===== src/rtl/pipe_pkg.sv =====
// rtl/pipe_pkg.sv - shared fetch/decode types and constants
package pipe_pkg;

    localparam int XLEN = 32;

    // Canonical RISC-V nop (addi x0,x0,0)
    localparam logic [XLEN-1:0] NOP_INSTR_DEFAULT = 32'h0000_0013;

    typedef enum logic [1:0] {
        RUN   = 2'd0,
        STALL = 2'd1,
        FLUSH = 2'd2
    } fetch_state_t;

    typedef struct packed {
        logic [XLEN-1:0] pc;
        logic [XLEN-1:0] instr;
        logic            valid;
    } if_id_t;

endpackage


===== src/rtl/if_id_hazard_response_if.sv =====
// rtl/if_id_hazard_response_if.sv - hazard request / fetch-side response bundle
interface if_id_hazard_response_if;
    import pipe_pkg::*;

    logic            data_hazard;
    logic            if_flush;
    logic [XLEN-1:0] branch_target;
    logic [XLEN-1:0] instr_in;
    logic [XLEN-1:0] pc_out;
    logic [XLEN-1:0] if_id_pc;
    logic [XLEN-1:0] if_id_instr;
    logic            if_id_valid;
    logic            pc_write;
    logic            if_id_write;
    logic            id_ex_bubble;
    logic [1:0]      state;
    logic            stall_err;
    logic            misalign_err;
    logic [31:0]     stall_cycles;
    logic [31:0]     flush_count;

    modport slave (
        input  data_hazard, if_flush, branch_target, instr_in,
        output pc_out, if_id_pc, if_id_instr, if_id_valid,
               pc_write, if_id_write, id_ex_bubble, state,
               stall_err, misalign_err, stall_cycles, flush_count
    );

    modport master (
        output data_hazard, if_flush, branch_target, instr_in,
        input  pc_out, if_id_pc, if_id_instr, if_id_valid,
               pc_write, if_id_write, id_ex_bubble, state,
               stall_err, misalign_err, stall_cycles, flush_count
    );

endinterface


===== src/rtl/hazard_stall_watchdog.sv =====
// rtl/hazard_stall_watchdog.sv - consecutive-stall run counter with sticky stall_err
module hazard_stall_watchdog #(
    parameter int MAX_STALL = 4
) (
    input  logic clk,
    input  logic reset,
    input  logic data_hazard,
    output logic stall_err
);

    localparam logic [7:0] MAX_RUN = 8'(MAX_STALL);

    logic [7:0] run_q;

    // Error flags on the edge where the run count reaches MAX_RUN.
    always_ff @(posedge clk or posedge reset) begin
        if (reset) begin
            run_q     <= '0;
            stall_err <= 1'b0;
        end else if (!data_hazard) begin
            run_q <= '0;
        end else begin
            if (run_q != MAX_RUN) begin
                run_q <= run_q + 8'd1;
            end
            if (run_q >= MAX_RUN - 8'd1) begin
                stall_err <= 1'b1;
            end
        end
    end

endmodule


===== src/rtl/if_id_hazard_response.sv =====
// rtl/if_id_hazard_response.sv - PC and IF/ID register applying stall/flush/redirect; optional HAZARD_PERF_CNT_EN counters
module if_id_hazard_response
    import pipe_pkg::*;
#(
    parameter logic [XLEN-1:0] RESET_PC  = 32'h0000_0000,
    parameter logic [XLEN-1:0] NOP_INSTR = NOP_INSTR_DEFAULT,
    parameter int              MAX_STALL = 4
) (
    input logic                      clk,
    input logic                      reset,
    if_id_hazard_response_if.slave   bus
);

    logic [XLEN-1:0] pc_q;
    if_id_t          if_id_q;
    fetch_state_t    state_q;
    logic            misalign_q;
    logic            flush_acc;

    // A hazard masks any flush: the branch resolved with stale operands.
    assign flush_acc = bus.if_flush && !bus.data_hazard;

    always_comb begin
        bus.pc_write     = !bus.data_hazard;
        bus.if_id_write  = !bus.data_hazard;
        bus.id_ex_bubble = bus.data_hazard;
    end

    always_ff @(posedge clk or posedge reset) begin
        if (reset) begin
            pc_q       <= RESET_PC;
            if_id_q    <= '{pc: '0, instr: NOP_INSTR, valid: 1'b0};
            state_q    <= RUN;
            misalign_q <= 1'b0;
        end else if (bus.data_hazard) begin
            state_q <= STALL;
        end else if (bus.if_flush) begin
            pc_q    <= bus.branch_target & ~32'h3;
            if_id_q <= '{pc: pc_q, instr: NOP_INSTR, valid: 1'b0};
            state_q <= FLUSH;
            if (bus.branch_target[1:0] != 2'b00) begin
                misalign_q <= 1'b1;
            end
        end else begin
            pc_q    <= pc_q + 32'd4;
            if_id_q <= '{pc: pc_q, instr: bus.instr_in, valid: 1'b1};
            state_q <= RUN;
        end
    end

    assign bus.pc_out       = pc_q;
    assign bus.if_id_pc     = if_id_q.pc;
    assign bus.if_id_instr  = if_id_q.instr;
    assign bus.if_id_valid  = if_id_q.valid;
    assign bus.state        = state_q;
    assign bus.misalign_err = misalign_q;

    hazard_stall_watchdog #(
        .MAX_STALL (MAX_STALL)
    ) u_watchdog (
        .clk         (clk),
        .reset       (reset),
        .data_hazard (bus.data_hazard),
        .stall_err   (bus.stall_err)
    );

`ifdef HAZARD_PERF_CNT_EN
    logic [31:0] stall_cnt_q;
    logic [31:0] flush_cnt_q;

    always_ff @(posedge clk or posedge reset) begin
        if (reset) begin
            stall_cnt_q <= '0;
            flush_cnt_q <= '0;
        end else begin
            if (bus.data_hazard && stall_cnt_q != 32'hFFFF_FFFF) begin
                stall_cnt_q <= stall_cnt_q + 32'd1;
            end
            if (flush_acc && flush_cnt_q != 32'hFFFF_FFFF) begin
                flush_cnt_q <= flush_cnt_q + 32'd1;
            end
        end
    end

    assign bus.stall_cycles = stall_cnt_q;
    assign bus.flush_count  = flush_cnt_q;
`else
    logic unused_flush_acc;
    assign unused_flush_acc = flush_acc;
    assign bus.stall_cycles = '0;
    assign bus.flush_count  = '0;
`endif

endmodule


===== src/flat_wrapper.sv =====
// flat-port wrapper written by rule: the top's interface ports become plain ports
module if_id_hazard_response_flat import pipe_pkg::*;
#(
    parameter logic [XLEN-1:0] RESET_PC  = 32'h0000_0000,
    parameter logic [XLEN-1:0] NOP_INSTR = NOP_INSTR_DEFAULT,
    parameter int              MAX_STALL = 4
)
  (clk, reset, bus_data_hazard, bus_if_flush, bus_branch_target, bus_instr_in, bus_pc_out, bus_if_id_pc, bus_if_id_instr, bus_if_id_valid, bus_pc_write, bus_if_id_write, bus_id_ex_bubble, bus_state, bus_stall_err, bus_misalign_err, bus_stall_cycles, bus_flush_count);
  if_id_hazard_response_if bus_i ();
  input logic clk;
  input logic reset;
  input wire logic [$bits(bus_i.data_hazard)-1:0] bus_data_hazard;
  input wire logic [$bits(bus_i.if_flush)-1:0] bus_if_flush;
  input wire logic [$bits(bus_i.branch_target)-1:0] bus_branch_target;
  input wire logic [$bits(bus_i.instr_in)-1:0] bus_instr_in;
  output wire logic [$bits(bus_i.pc_out)-1:0] bus_pc_out;
  output wire logic [$bits(bus_i.if_id_pc)-1:0] bus_if_id_pc;
  output wire logic [$bits(bus_i.if_id_instr)-1:0] bus_if_id_instr;
  output wire logic [$bits(bus_i.if_id_valid)-1:0] bus_if_id_valid;
  output wire logic [$bits(bus_i.pc_write)-1:0] bus_pc_write;
  output wire logic [$bits(bus_i.if_id_write)-1:0] bus_if_id_write;
  output wire logic [$bits(bus_i.id_ex_bubble)-1:0] bus_id_ex_bubble;
  output wire logic [$bits(bus_i.state)-1:0] bus_state;
  output wire logic [$bits(bus_i.stall_err)-1:0] bus_stall_err;
  output wire logic [$bits(bus_i.misalign_err)-1:0] bus_misalign_err;
  output wire logic [$bits(bus_i.stall_cycles)-1:0] bus_stall_cycles;
  output wire logic [$bits(bus_i.flush_count)-1:0] bus_flush_count;
  assign bus_i.data_hazard = bus_data_hazard;
  assign bus_i.if_flush = bus_if_flush;
  assign bus_i.branch_target = bus_branch_target;
  assign bus_i.instr_in = bus_instr_in;
  assign bus_pc_out = bus_i.pc_out;
  assign bus_if_id_pc = bus_i.if_id_pc;
  assign bus_if_id_instr = bus_i.if_id_instr;
  assign bus_if_id_valid = bus_i.if_id_valid;
  assign bus_pc_write = bus_i.pc_write;
  assign bus_if_id_write = bus_i.if_id_write;
  assign bus_id_ex_bubble = bus_i.id_ex_bubble;
  assign bus_state = bus_i.state;
  assign bus_stall_err = bus_i.stall_err;
  assign bus_misalign_err = bus_i.misalign_err;
  assign bus_stall_cycles = bus_i.stall_cycles;
  assign bus_flush_count = bus_i.flush_count;
  if_id_hazard_response #(.RESET_PC(RESET_PC), .NOP_INSTR(NOP_INSTR), .MAX_STALL(MAX_STALL)) u_core (.clk(clk), .reset(reset), .bus(bus_i));
endmodule

===== config.mk =====
export PLATFORM = asap7
export DESIGN_NAME = if_id_hazard_response_flat
export DESIGN_NICKNAME = d
export VERILOG_FILES = /design/src/rtl/pipe_pkg.sv /design/src/rtl/if_id_hazard_response_if.sv /design/src/rtl/hazard_stall_watchdog.sv /design/src/rtl/if_id_hazard_response.sv /design/src/flat_wrapper.sv
export SDC_FILE = /design/constraint.sdc
export NUM_CORES = 1
export LEC_CHECK = 0
export BUFFER_PORTS_ARGS = -buffer_cell BUFx2_ASAP7_75t_R
export CAP_MARGIN = 20
export CORE_ASPECT_RATIO = 1.2
export CORE_MARGIN = 1
export CORE_UTILIZATION = 51
export CORNER = TC
export DETAILED_ROUTE_END_ITERATION = 10
export PLACE_DENSITY = 0.87
export REMOVE_ABC_BUFFERS = 1
export SYNTH_ARGS = -nofsm -noshare
export SYNTH_HDL_FRONTEND = slang
export SYNTH_SLANG_ARGS = --single-unit

===== constraint.sdc =====
# times in ps, capacitances in fF
create_clock -name clk -period 461 [get_ports clk]
set_input_delay 23.05 -clock clk [delete_from_list [all_inputs] [get_ports clk]]
set_output_delay 23.05 -clock clk [all_outputs]
set_load 2 [all_outputs]

==> results of run 1 <==
-- cell families after synthesis --
logic type             Yosys count  share of synthesized area [%]
buffers and inverters          208                           15.2
AO/OA/AOI/OAI                  148                           21.3
XOR/XNOR                         2                          0.400
other                            2                          0.109
AND/OR/NAND/NOR                117                           13.4
flip-flops                     105                           49.6
-- metrics by stage --
stage                     worst slack (ps)  utilization (%)  cell area, um^2  std cells
after CTS                              105             68.3              105       1043
after global placement                 109             62.3             95.8        925
final                                  103             68.3              105       1044
after detailed placement               107             62.3             95.8        925
after global routing                  93.7             68.3              105       1044
after floorplan                       34.3                -             80.3        653
-- where the power goes --
group          switching (W)  internal, W
clock network      0.0000886    0.0000625
logic               0.000101    0.0000848
registers          0.0000249     0.000246
-- sequential cells by signal, indices dropped and copies added (netlist names) --
name                         flops
u_core.u_watchdog.run_q          8
u_core.bus.if_id_valid           1
u_core.bus.if_id_instr          32
u_core.u_watchdog.stall_err      1
u_core.bus.pc_out               30
u_core.bus.misalign_err          1
u_core.bus.if_id_pc             30
u_core.bus.state                 2
-- path summary, 6_finish.rpt --
check / from / to / cells after the start
worst min register to register: u_core.u_watchdog.stall_err / u_core.u_watchdog.stall_err / 1
worst max-delay path: u_core.bus.pc_out[5] / u_core.bus.pc_out[25] / 5
worst min-delay path: bus_branch_target[5] / u_core.bus.pc_out[5] / 5
min in group asynchronous: reset / u_core.bus.if_id_instr[22] / 4
max in group asynchronous: reset / u_core.bus.state[0] / 5
worst max register to register: u_core.bus.pc_out[5] / u_core.bus.pc_out[25] / 5
-- worst reg2reg max path, delay by kind of cell (launching register included) --
family,cells,stage delay (ps)
and+or+nand+nor,3,221
DFF,1,78
AOI/OAI and AO/OA,2,42
-- synthesized netlist by cell type (2+ instances only) --
cell type,instances
OA211x2,5
BUFx6f,2
OR3x1,20
AOI22x1,4
AO32x1,7
OAI21x1,7
INVx1,108
NAND2x1,37
XOR2x2,2
OR4x1,10
BUFx2,97
OA22x2,5
NOR2x1,14
NOR3x1,2
DFFASRHQNx1,105
OR5x1,5
OA21x2,41
AND5x1,2
AND2x2,3
AO21x1,26
AOI211x1,2
OR2x2,10
AO22x1,46
AND3x1,13
-- cell type report --
class | count | share of cell area [%]
sequential | 105 | 37.9
multi-input combinational | 267 | 26.8
timing repair buffer | 275 | 19.2
tie | 173 | 7.20
inverter | 108 | 4.52
tap | 100 | 2.77
clock buffer | 12 | 1.40
clock inverter | 4 | 0.277
-- layer usage --
layer / share of wire, % / GRT usage (%)
M7: 0 / 0
M2: 32 / 24.1
M5: 6.1 / 4.46
M3: 48 / 22.3
M6: 0 / 0
M4: 13 / 4.28
-- cell usage in the layout (no fill, tap or decap), drive strengths merged --
| cell type | count |
|---|---|
| AOI21 | 1 |
| OR2 | 10 |
| OA21 | 41 |
| OA211 | 5 |
| AOI211 | 2 |
| AO22 | 47 |
| OR3 | 20 |
| BUF | 287 |
| TIELO | 68 |
| NAND2 | 37 |
| OAI22 | 1 |
| AO32 | 7 |
| OR5 | 5 |
| INV | 112 |
| AO21 | 26 |
| AND5 | 2 |
| AND4 | 1 |
| OR4 | 10 |
| AND2 | 3 |
| OAI21 | 7 |
| AO221 | 1 |
| NOR3 | 2 |
| DFFASRHQN | 105 |
| OA22 | 5 |
| AOI22 | 4 |
| NOR2 | 14 |
| TIEHI | 105 |
| OA222 | 1 |
| XOR2 | 2 |
| AND3 | 13 |
==> results.ini, run 1 <==
[clocking]
clockBufferDepth=2
path_clk_slew_ps=30
htree_num_levels=3
insertion_delay_ps=67
cts_setup_buffers=0
cts_root_buffer=BUFx4
clkSinkCount=105
numCtsBuffers=9
cts_hold_buf=102
tritoncts=done
cts_resized=0

[floorplanning]
pin_count=236
rows=50
initial_core_util_pct=52.2
die-width_um=13.4
die_area_um2=212
dieHeight_um=15.7
fp.coreArea_um2=154

[timing]
slew_headroom_pct=26.9
fin_crit_sh_pct=77.7
max_freq_mhz=2790
fin_hold_ws_ps=5.24
worst_pin_slew_ps=234
tns_ps=0
drv_slew=0
rsz0062_at_grt=false
hold_viol=0
period_minus_slack_ps=358
fin_skew_ps=4.97
finalSetupViolCount=0

[yosys]
ys_seq_elements=105
synth_flop_cell=DFFASRHQNx1
yosys-top-cells-area=DFFASRHQNx1 50%, BUFx2 8.8%, AO22x1 7.5%
async_flop_share_pct=100
syn-instance-count=582
synth.distinct_cells=33
synth_seq_area_share_pct=49.6
syn_area_per_cell_um2=0.138
yosysWarnings=1
synth_top_area_share_pct=49.6
synth_top_cell_by_area=DFFASRHQNx1
synth_area_um2=80.2

[status]
status=completed

[cells_and_area]
seq_area_um2=39.8
antennaDiodeCount=0
area_growth_pct=31.0
drive_gt1_share_pct=38.1
multi_input_area_um2=28.2
nets=1007
final.fill_count=759

[power]
p_leak_nw=64.7
peakVddDrop_mv=1.87
power_w=0.000608
pwr_density_cell_nw_per_um2=5780

[placement]
portBuffers=167
place_hpwl_um=1330
gp_congestion=0.570

[routing]
wire_per_inst_um=1.88
ant_nets=0
wl_m3_um=945
wl_m2_um=638
vias=6596
vias_per_cell=6.32
dr.pass1.iters=3
drt_iter0_drc=153
drc=0
drt_wl_total_um=1970
wl_m4_um=262

[critical_path]
critPathCaptureType=register
critPathSlowestCell=OR5x1
ff2ff_setup_slack_ps=103
crit_arrival_ps=408
crit_chain=OR5x1 -> OR5x1 -> OR5x1 -> OAI21x1 -> AO22x2
crit_type=reg -> reg
critPathBufInv=0
worst_ep_required_time_ps=511
worst_setup_path_start_kind=register
path_delay_family=simple AND/OR/NAND/NOR gates
cp_common_cell=OR5x1
cp_max_fo=10
cpPeakStageDelay_ps=83

[global_routing]
overflow=0
grt_max_degree=50
track_usage_pct=11.2
grt_pass1_vias=6177
grt_pass1_wl_um=3060

[flow_run]
maxCapViolations=0

[worst_hold_path]
hold_class=in -> reg

Power figures use the tool's default switching activity.
==> inputs of run 2 (changes only) <==
Clock period 461 ps to 340 ps, I/O delays scaled along.
==> results.ini, run 2 (synthesized netlist as in run 1, its figures left out) <==
[critical_path]
crit_arrival_ps=380  ; -28 ps
crit_type=reg -> reg
critPathSlowestCell=OR5x1
cp_common_cell=OR5x1
path_delay_family=simple AND/OR/NAND/NOR gates
cpPeakStageDelay_ps=75  ; -8 ps
worst_ep_required_time_ps=393  ; -118 ps
critPathBufInv=0  ; unchanged
worst_setup_path_start_kind=register
critPathCaptureType=register
cp_max_fo=9  ; -1
ff2ff_setup_slack_ps=13  ; -90 ps
crit_chain=OR5x1 -> OR5x1 -> OR5x1 -> OAI21x1 -> AO22x2

[clocking]
numCtsBuffers=9  ; unchanged
clockBufferDepth=2  ; unchanged
path_clk_slew_ps=32  ; +2 ps
cts_setup_buffers=0  ; unchanged
clkSinkCount=105  ; unchanged
htree_num_levels=3  ; unchanged
tritoncts=done
insertion_delay_ps=68  ; about the same
cts_root_buffer=BUFx4
cts_resized=0  ; unchanged

[flow_run]
maxCapViolations=0  ; unchanged

[routing]
wl_m4_um=254  ; -3.1%
vias=7033  ; +6.6%
ant_nets=0  ; unchanged
drt_wl_total_um=2100  ; +6.9%
wl_m2_um=677  ; +6.1%
drc=0  ; unchanged
dr.pass1.iters=4  ; +1
wl_m3_um=1060  ; +12%
vias_per_cell=6.31  ; -0.16%
drt_iter0_drc=145  ; -5.2%
wire_per_inst_um=1.89  ; +0.11%

[floorplanning]
initial_core_util_pct=52.2  ; unchanged
dieHeight_um=15.7  ; unchanged
die-width_um=13.4  ; unchanged
fp.coreArea_um2=154  ; unchanged
rows=50  ; unchanged
pin_count=236  ; unchanged
die_area_um2=212  ; unchanged

[timing]
finalSetupViolCount=0  ; unchanged
period_minus_slack_ps=327  ; -31.2 ps
fin_hold_ws_ps=-0.798  ; -6.04 ps
worst_pin_slew_ps=190  ; -43.7 ps
fin_crit_sh_pct=96.2  ; +18 points
rsz0062_at_grt=false
hold_viol=3  ; +3
drv_slew=0  ; unchanged
slew_headroom_pct=40.6  ; +14 points
max_freq_mhz=3060  ; +9.5%
fin_skew_ps=5.19  ; +0.216 ps

[cells_and_area]
stdcell_count=1115  ; +6.8%
final.fill_count=739  ; -2.6%
final_cell_mix=328 x BUFx2, 107 x INVx1, 105 x DFFASRHQNx1, 105 x TIEHIx1, 68 x TIELOx1
layout_commonest_cell=BUFx2
nets=1078  ; +7.1%
multi_input_area_um2=28.2  ; unchanged
largest_reg_flops=32  ; unchanged
antennaDiodeCount=0  ; unchanged
seq_area_um2=39.8  ; unchanged
final_area_um2=110  ; +5.0%
area_growth_pct=37.6
drive_gt1_share_pct=42.5  ; +4.3 points

[status]
status=finished with violations
violations=hold timing

[global_routing]
grt_pass1_wl_um=3250  ; +6.1%
track_usage_pct=11.9  ; +0.72 points
grt_pass1_vias=6514  ; +5.5%
grt_max_degree=57  ; +14%
overflow=0  ; unchanged

[worst_hold_path]
hold_class=in -> async

[placement]
portBuffers=167  ; unchanged
gp_congestion=0.566  ; -0.75%
place_hpwl_um=1360  ; +2.3%
place_area_um2=97.0  ; +1.2%
post-place-cells=937  ; +1.3%

[power]
peakVddDrop_mv=2.61  ; +39%
pwr_density_cell_nw_per_um2=7560  ; +31%
p_leak_nw=70.7  ; +9.3%
power_w=0.000834  ; +37%

run 2: changes by cell type in the layout (fill, tap and decap cells not counted), sizes merged:
cell  before  now
INV      112  115
BUF      287  355
run 2: stage by stage:
step / setup WS [ps] / utilization, % / TNS (ps) / hold WS (ps)
after floorplan: -80.7 / - / -242 / 6.62
after global placement: 23.4 / 63.1 / 0 / 40.9
after detailed placement: 19.5 / 63.1 / 0 / 41.4
after CTS: 14.5 / 71.3 / 0 / 0.0273
after global routing: 6.26 / 71.8 / 0 / 0.925
final: 13.1 / 71.8 / 0 / -0.798
run 2: worst reg2reg max path, stage delays in order (launching register included):
cell	delay, ps
DFFASRHQNx1	74
OR5x1	68
OR5x1	76
OR5x1	58
OAI21x1	10
AO22x2	26
run 2: path summary, 6_finish.rpt:
| path | from | to | depth (start not counted) |
|---|---|---|---|
| setup / recovery | u_core.bus.pc_out[3] | u_core.bus.pc_out[25] | 5 |
| hold / removal | reset | u_core.bus.pc_out[22] | 3 |
| setup reg to reg | u_core.bus.pc_out[3] | u_core.bus.pc_out[25] | 5 |
| hold reg to reg | u_core.u_watchdog.stall_err | u_core.u_watchdog.stall_err | 1 |
| max in group asynchronous | reset | u_core.bus.if_id_instr[20] | 4 |
| min in group clk | bus_branch_target[4] | u_core.bus.pc_out[4] | 4 |
run 2: cell type report:
type	count	area share (%)
timing repair buffer	346	23.2
inverter	108	4.31
tie	173	6.85
tap	100	2.64
clock inverter	7	0.608
clock buffer	9	0.832
sequential	105	36.1
multi-input combinational	267	25.5
run 2: metal layers:
metal | vias to the layer above | GRT usage, %
M7 | - | 0
M6 | 0 | 0
M5 | 2 | 4.52
M4 | 129 | 3.69
M3 | 629 | 24.7
M2 | 3742 | 25.5
M1 | 2531 | -
run 2: where the power goes:
part | internal, W | switching (W) | total (W) | leakage [nW]
clock | 0.0000603 | 0.000132 | 0.000192 | 1.89
sequential | 0.000334 | 0.0000302 | 0.000364 | 18.1
combinational | 0.000131 | 0.000147 | 0.000278 | 50.6
total | 0.000525 | 0.000309 | 0.000834 | 70.7
run 2: timing repair:
| item | CTS | global route |
|---|---|---|
| endpoints found under the setup margin | 0 | 0 |
| hold buffers | 153 | 9 |
| endpoints found under the hold margin | 124 | 9 |
==> inputs of run 3 (changes only) <==
Settings changed: MAX_ROUTING_LAYER set to M5.
==> results.ini, run 3 (synthesized netlist as in run 1, its figures left out) <==
[cells_and_area]
layout_commonest_cell=BUFx2
largest_reg_flops=32  ; unchanged
finish.utilization_pct=69.6  ; -2.1 points
drive_gt1_share_pct=39.7  ; -2.7 points
final_cell_mix=285 x BUFx2, 107 x INVx1, 105 x DFFASRHQNx1, 105 x TIEHIx1, 68 x TIELOx1
final.fill_count=759  ; +2.7%
nets=1033  ; -4.2%
antennaDiodeCount=0  ; unchanged
area_growth_pct=33.5

[placement]
gp_congestion=0.608  ; +7.5%
portBuffers=167  ; unchanged
place_hpwl_um=1370  ; +0.71%

[critical_path]
crit_type=reg -> reg
ff2ff_setup_slack_ps=10  ; -3 ps
crit_arrival_ps=378  ; -2 ps
cp_max_fo=9  ; unchanged
worst_setup_path_start_kind=register
critPathCaptureType=register
worst_ep_required_time_ps=388  ; -5 ps

[global_routing]
grt_max_degree=57  ; unchanged
grt_pass1_vias=6242  ; -4.2%
track_usage_pct=14.6  ; +2.7 points
overflow=0  ; unchanged
grt_pass1_wl_um=3060  ; -5.8%

[power]
power.share.clock_pct=23.4  ; +0.4 points
pwr_density_cell_nw_per_um2=7680  ; +1.6%
comb_power_share_pct=32.3  ; -1.1 points
p_seq_share_pct=44.2  ; +0.6 points
p_leak_nw=67.0  ; -5.1%
sw_frac_of_total_pct=35.0  ; -2.1 points
peakVddDrop_mv=2.89  ; +11%
p_int_w=0.000535  ; +1.9%
p_switching_w=0.000288  ; -6.9%
power_w=0.000823  ; -1.4%

[clocking]
cts_resized=0  ; unchanged
cts_root_buffer=BUFx4
clockBufferDepth=2  ; unchanged
insertion_delay_ps=66  ; -3 ps
clkSinkCount=105  ; unchanged
htree_num_levels=3  ; unchanged
cts_setup_buffers=0  ; unchanged
numCtsBuffers=9  ; unchanged
path_clk_slew_ps=30  ; about the same
cts_hold_buf=107  ; -30%
tritoncts=done

[floorplanning]
rows=50  ; unchanged
dieHeight_um=15.7  ; unchanged
fp.coreArea_um2=154  ; unchanged
initial_core_util_pct=52.2  ; unchanged
die-width_um=13.4  ; unchanged
pin_count=236  ; unchanged
die_area_um2=212  ; unchanged

[timing]
fin_crit_sh_pct=97.0  ; +0.87 points
tns_ps=0  ; unchanged
max_freq_mhz=3030  ; -0.90%
drv_slew=0  ; unchanged
worst_pin_slew_ps=190  ; +0.221 ps
fin_skew_ps=5.56  ; +0.366 ps
fin_hold_ws_ps=-0.960  ; -0.162 ps
hold_viol=6  ; +3
slew_headroom_pct=40.5  ; -0.069 points
rsz0062_at_grt=false
period_minus_slack_ps=330  ; +2.97 ps
finalSetupViolCount=0  ; unchanged

[routing]
vias=6640  ; -5.6%
vias_per_cell=6.21  ; -1.5%
drc=0  ; unchanged
wl_m3_um=1040  ; -1.9%
drt_wl_total_um=2040  ; -2.9%
wl_m2_um=661  ; -2.4%
ant_nets=0  ; unchanged
wl_m4_um=231  ; -9.1%
dr.pass1.iters=4  ; unchanged
wire_per_inst_um=1.91  ; +1.2%
drt_iter0_drc=127  ; -12%

[worst_hold_path]
hold_class=in -> async

[flow_run]
maxCapViolations=0  ; unchanged

[status]
status=finished with violations
violations=hold timing

-- run 3: worst paths after layout --
path	startpoint	end	cells after the start
max in group asynchronous	reset	u_core.bus.if_id_instr[1]	3
max	u_core.bus.pc_out[3]	u_core.bus.pc_out[25]	5
min in group clk	bus_instr_in[20]	u_core.bus.if_id_instr[20]	4
min reg2reg	u_core.u_watchdog.stall_err	u_core.u_watchdog.stall_err	1
max reg2reg	u_core.bus.pc_out[3]	u_core.bus.pc_out[25]	5
min	reset	u_core.bus.if_id_instr[30]	3
-- run 3: metrics by stage --
step | cell area, um^2 | cells | worst slack, ps
after floorplan | 80.3 | 653 | -80.7
after global placement | 97.0 | 937 | 23.7
after detailed placement | 97.0 | 937 | 18.8
after CTS | 106 | 1059 | 11.9
after global routing | 107 | 1069 | 4.06
final | 107 | 1069 | 10.1
-- run 3: power by group through the flow --
stage               Combinational [W]  Clock (W)  Sequential, W
floorplan                    0.000146          0       0.000373
global route                 0.000278   0.000204       0.000366
detailed placement           0.000238          0       0.000373
global placement             0.000237          0       0.000371
CTS                          0.000260   0.000193       0.000364
finish                       0.000266   0.000193       0.000364
-- run 3: layout make-up --
class / count / area, um^2 / share of cell area (%)
tie: 173 / 7.57 / 7.06
timing repair buffer: 301 / 22.3 / 20.8
clock buffer: 13 / 1.44 / 1.35
tap: 100 / 2.92 / 2.72
clock inverter: 2 / 0.146 / 0.136
multi-input combinational: 267 / 28.2 / 26.3
sequential: 105 / 39.8 / 37.2
inverter: 108 / 4.75 / 4.44
-- run 3: critical path, stage by stage (launching register included) --
cell	delay (ps)
DFFASRHQNx1	74
OR5x1	67
OR5x1	75
OR5x1	59
OAI21x1	10
AO22x2	26
-- run 3: routing by layer --
metal  GRT usage [%]  up-vias  part of all wire, %
M7                 -        -                    0
M6                 -        0                    0
M5              3.54        0                  5.1
M4              3.37      121                   11
M3              23.9      575                   51
M2              24.0     3504                   32
M1                 -     2440                    -
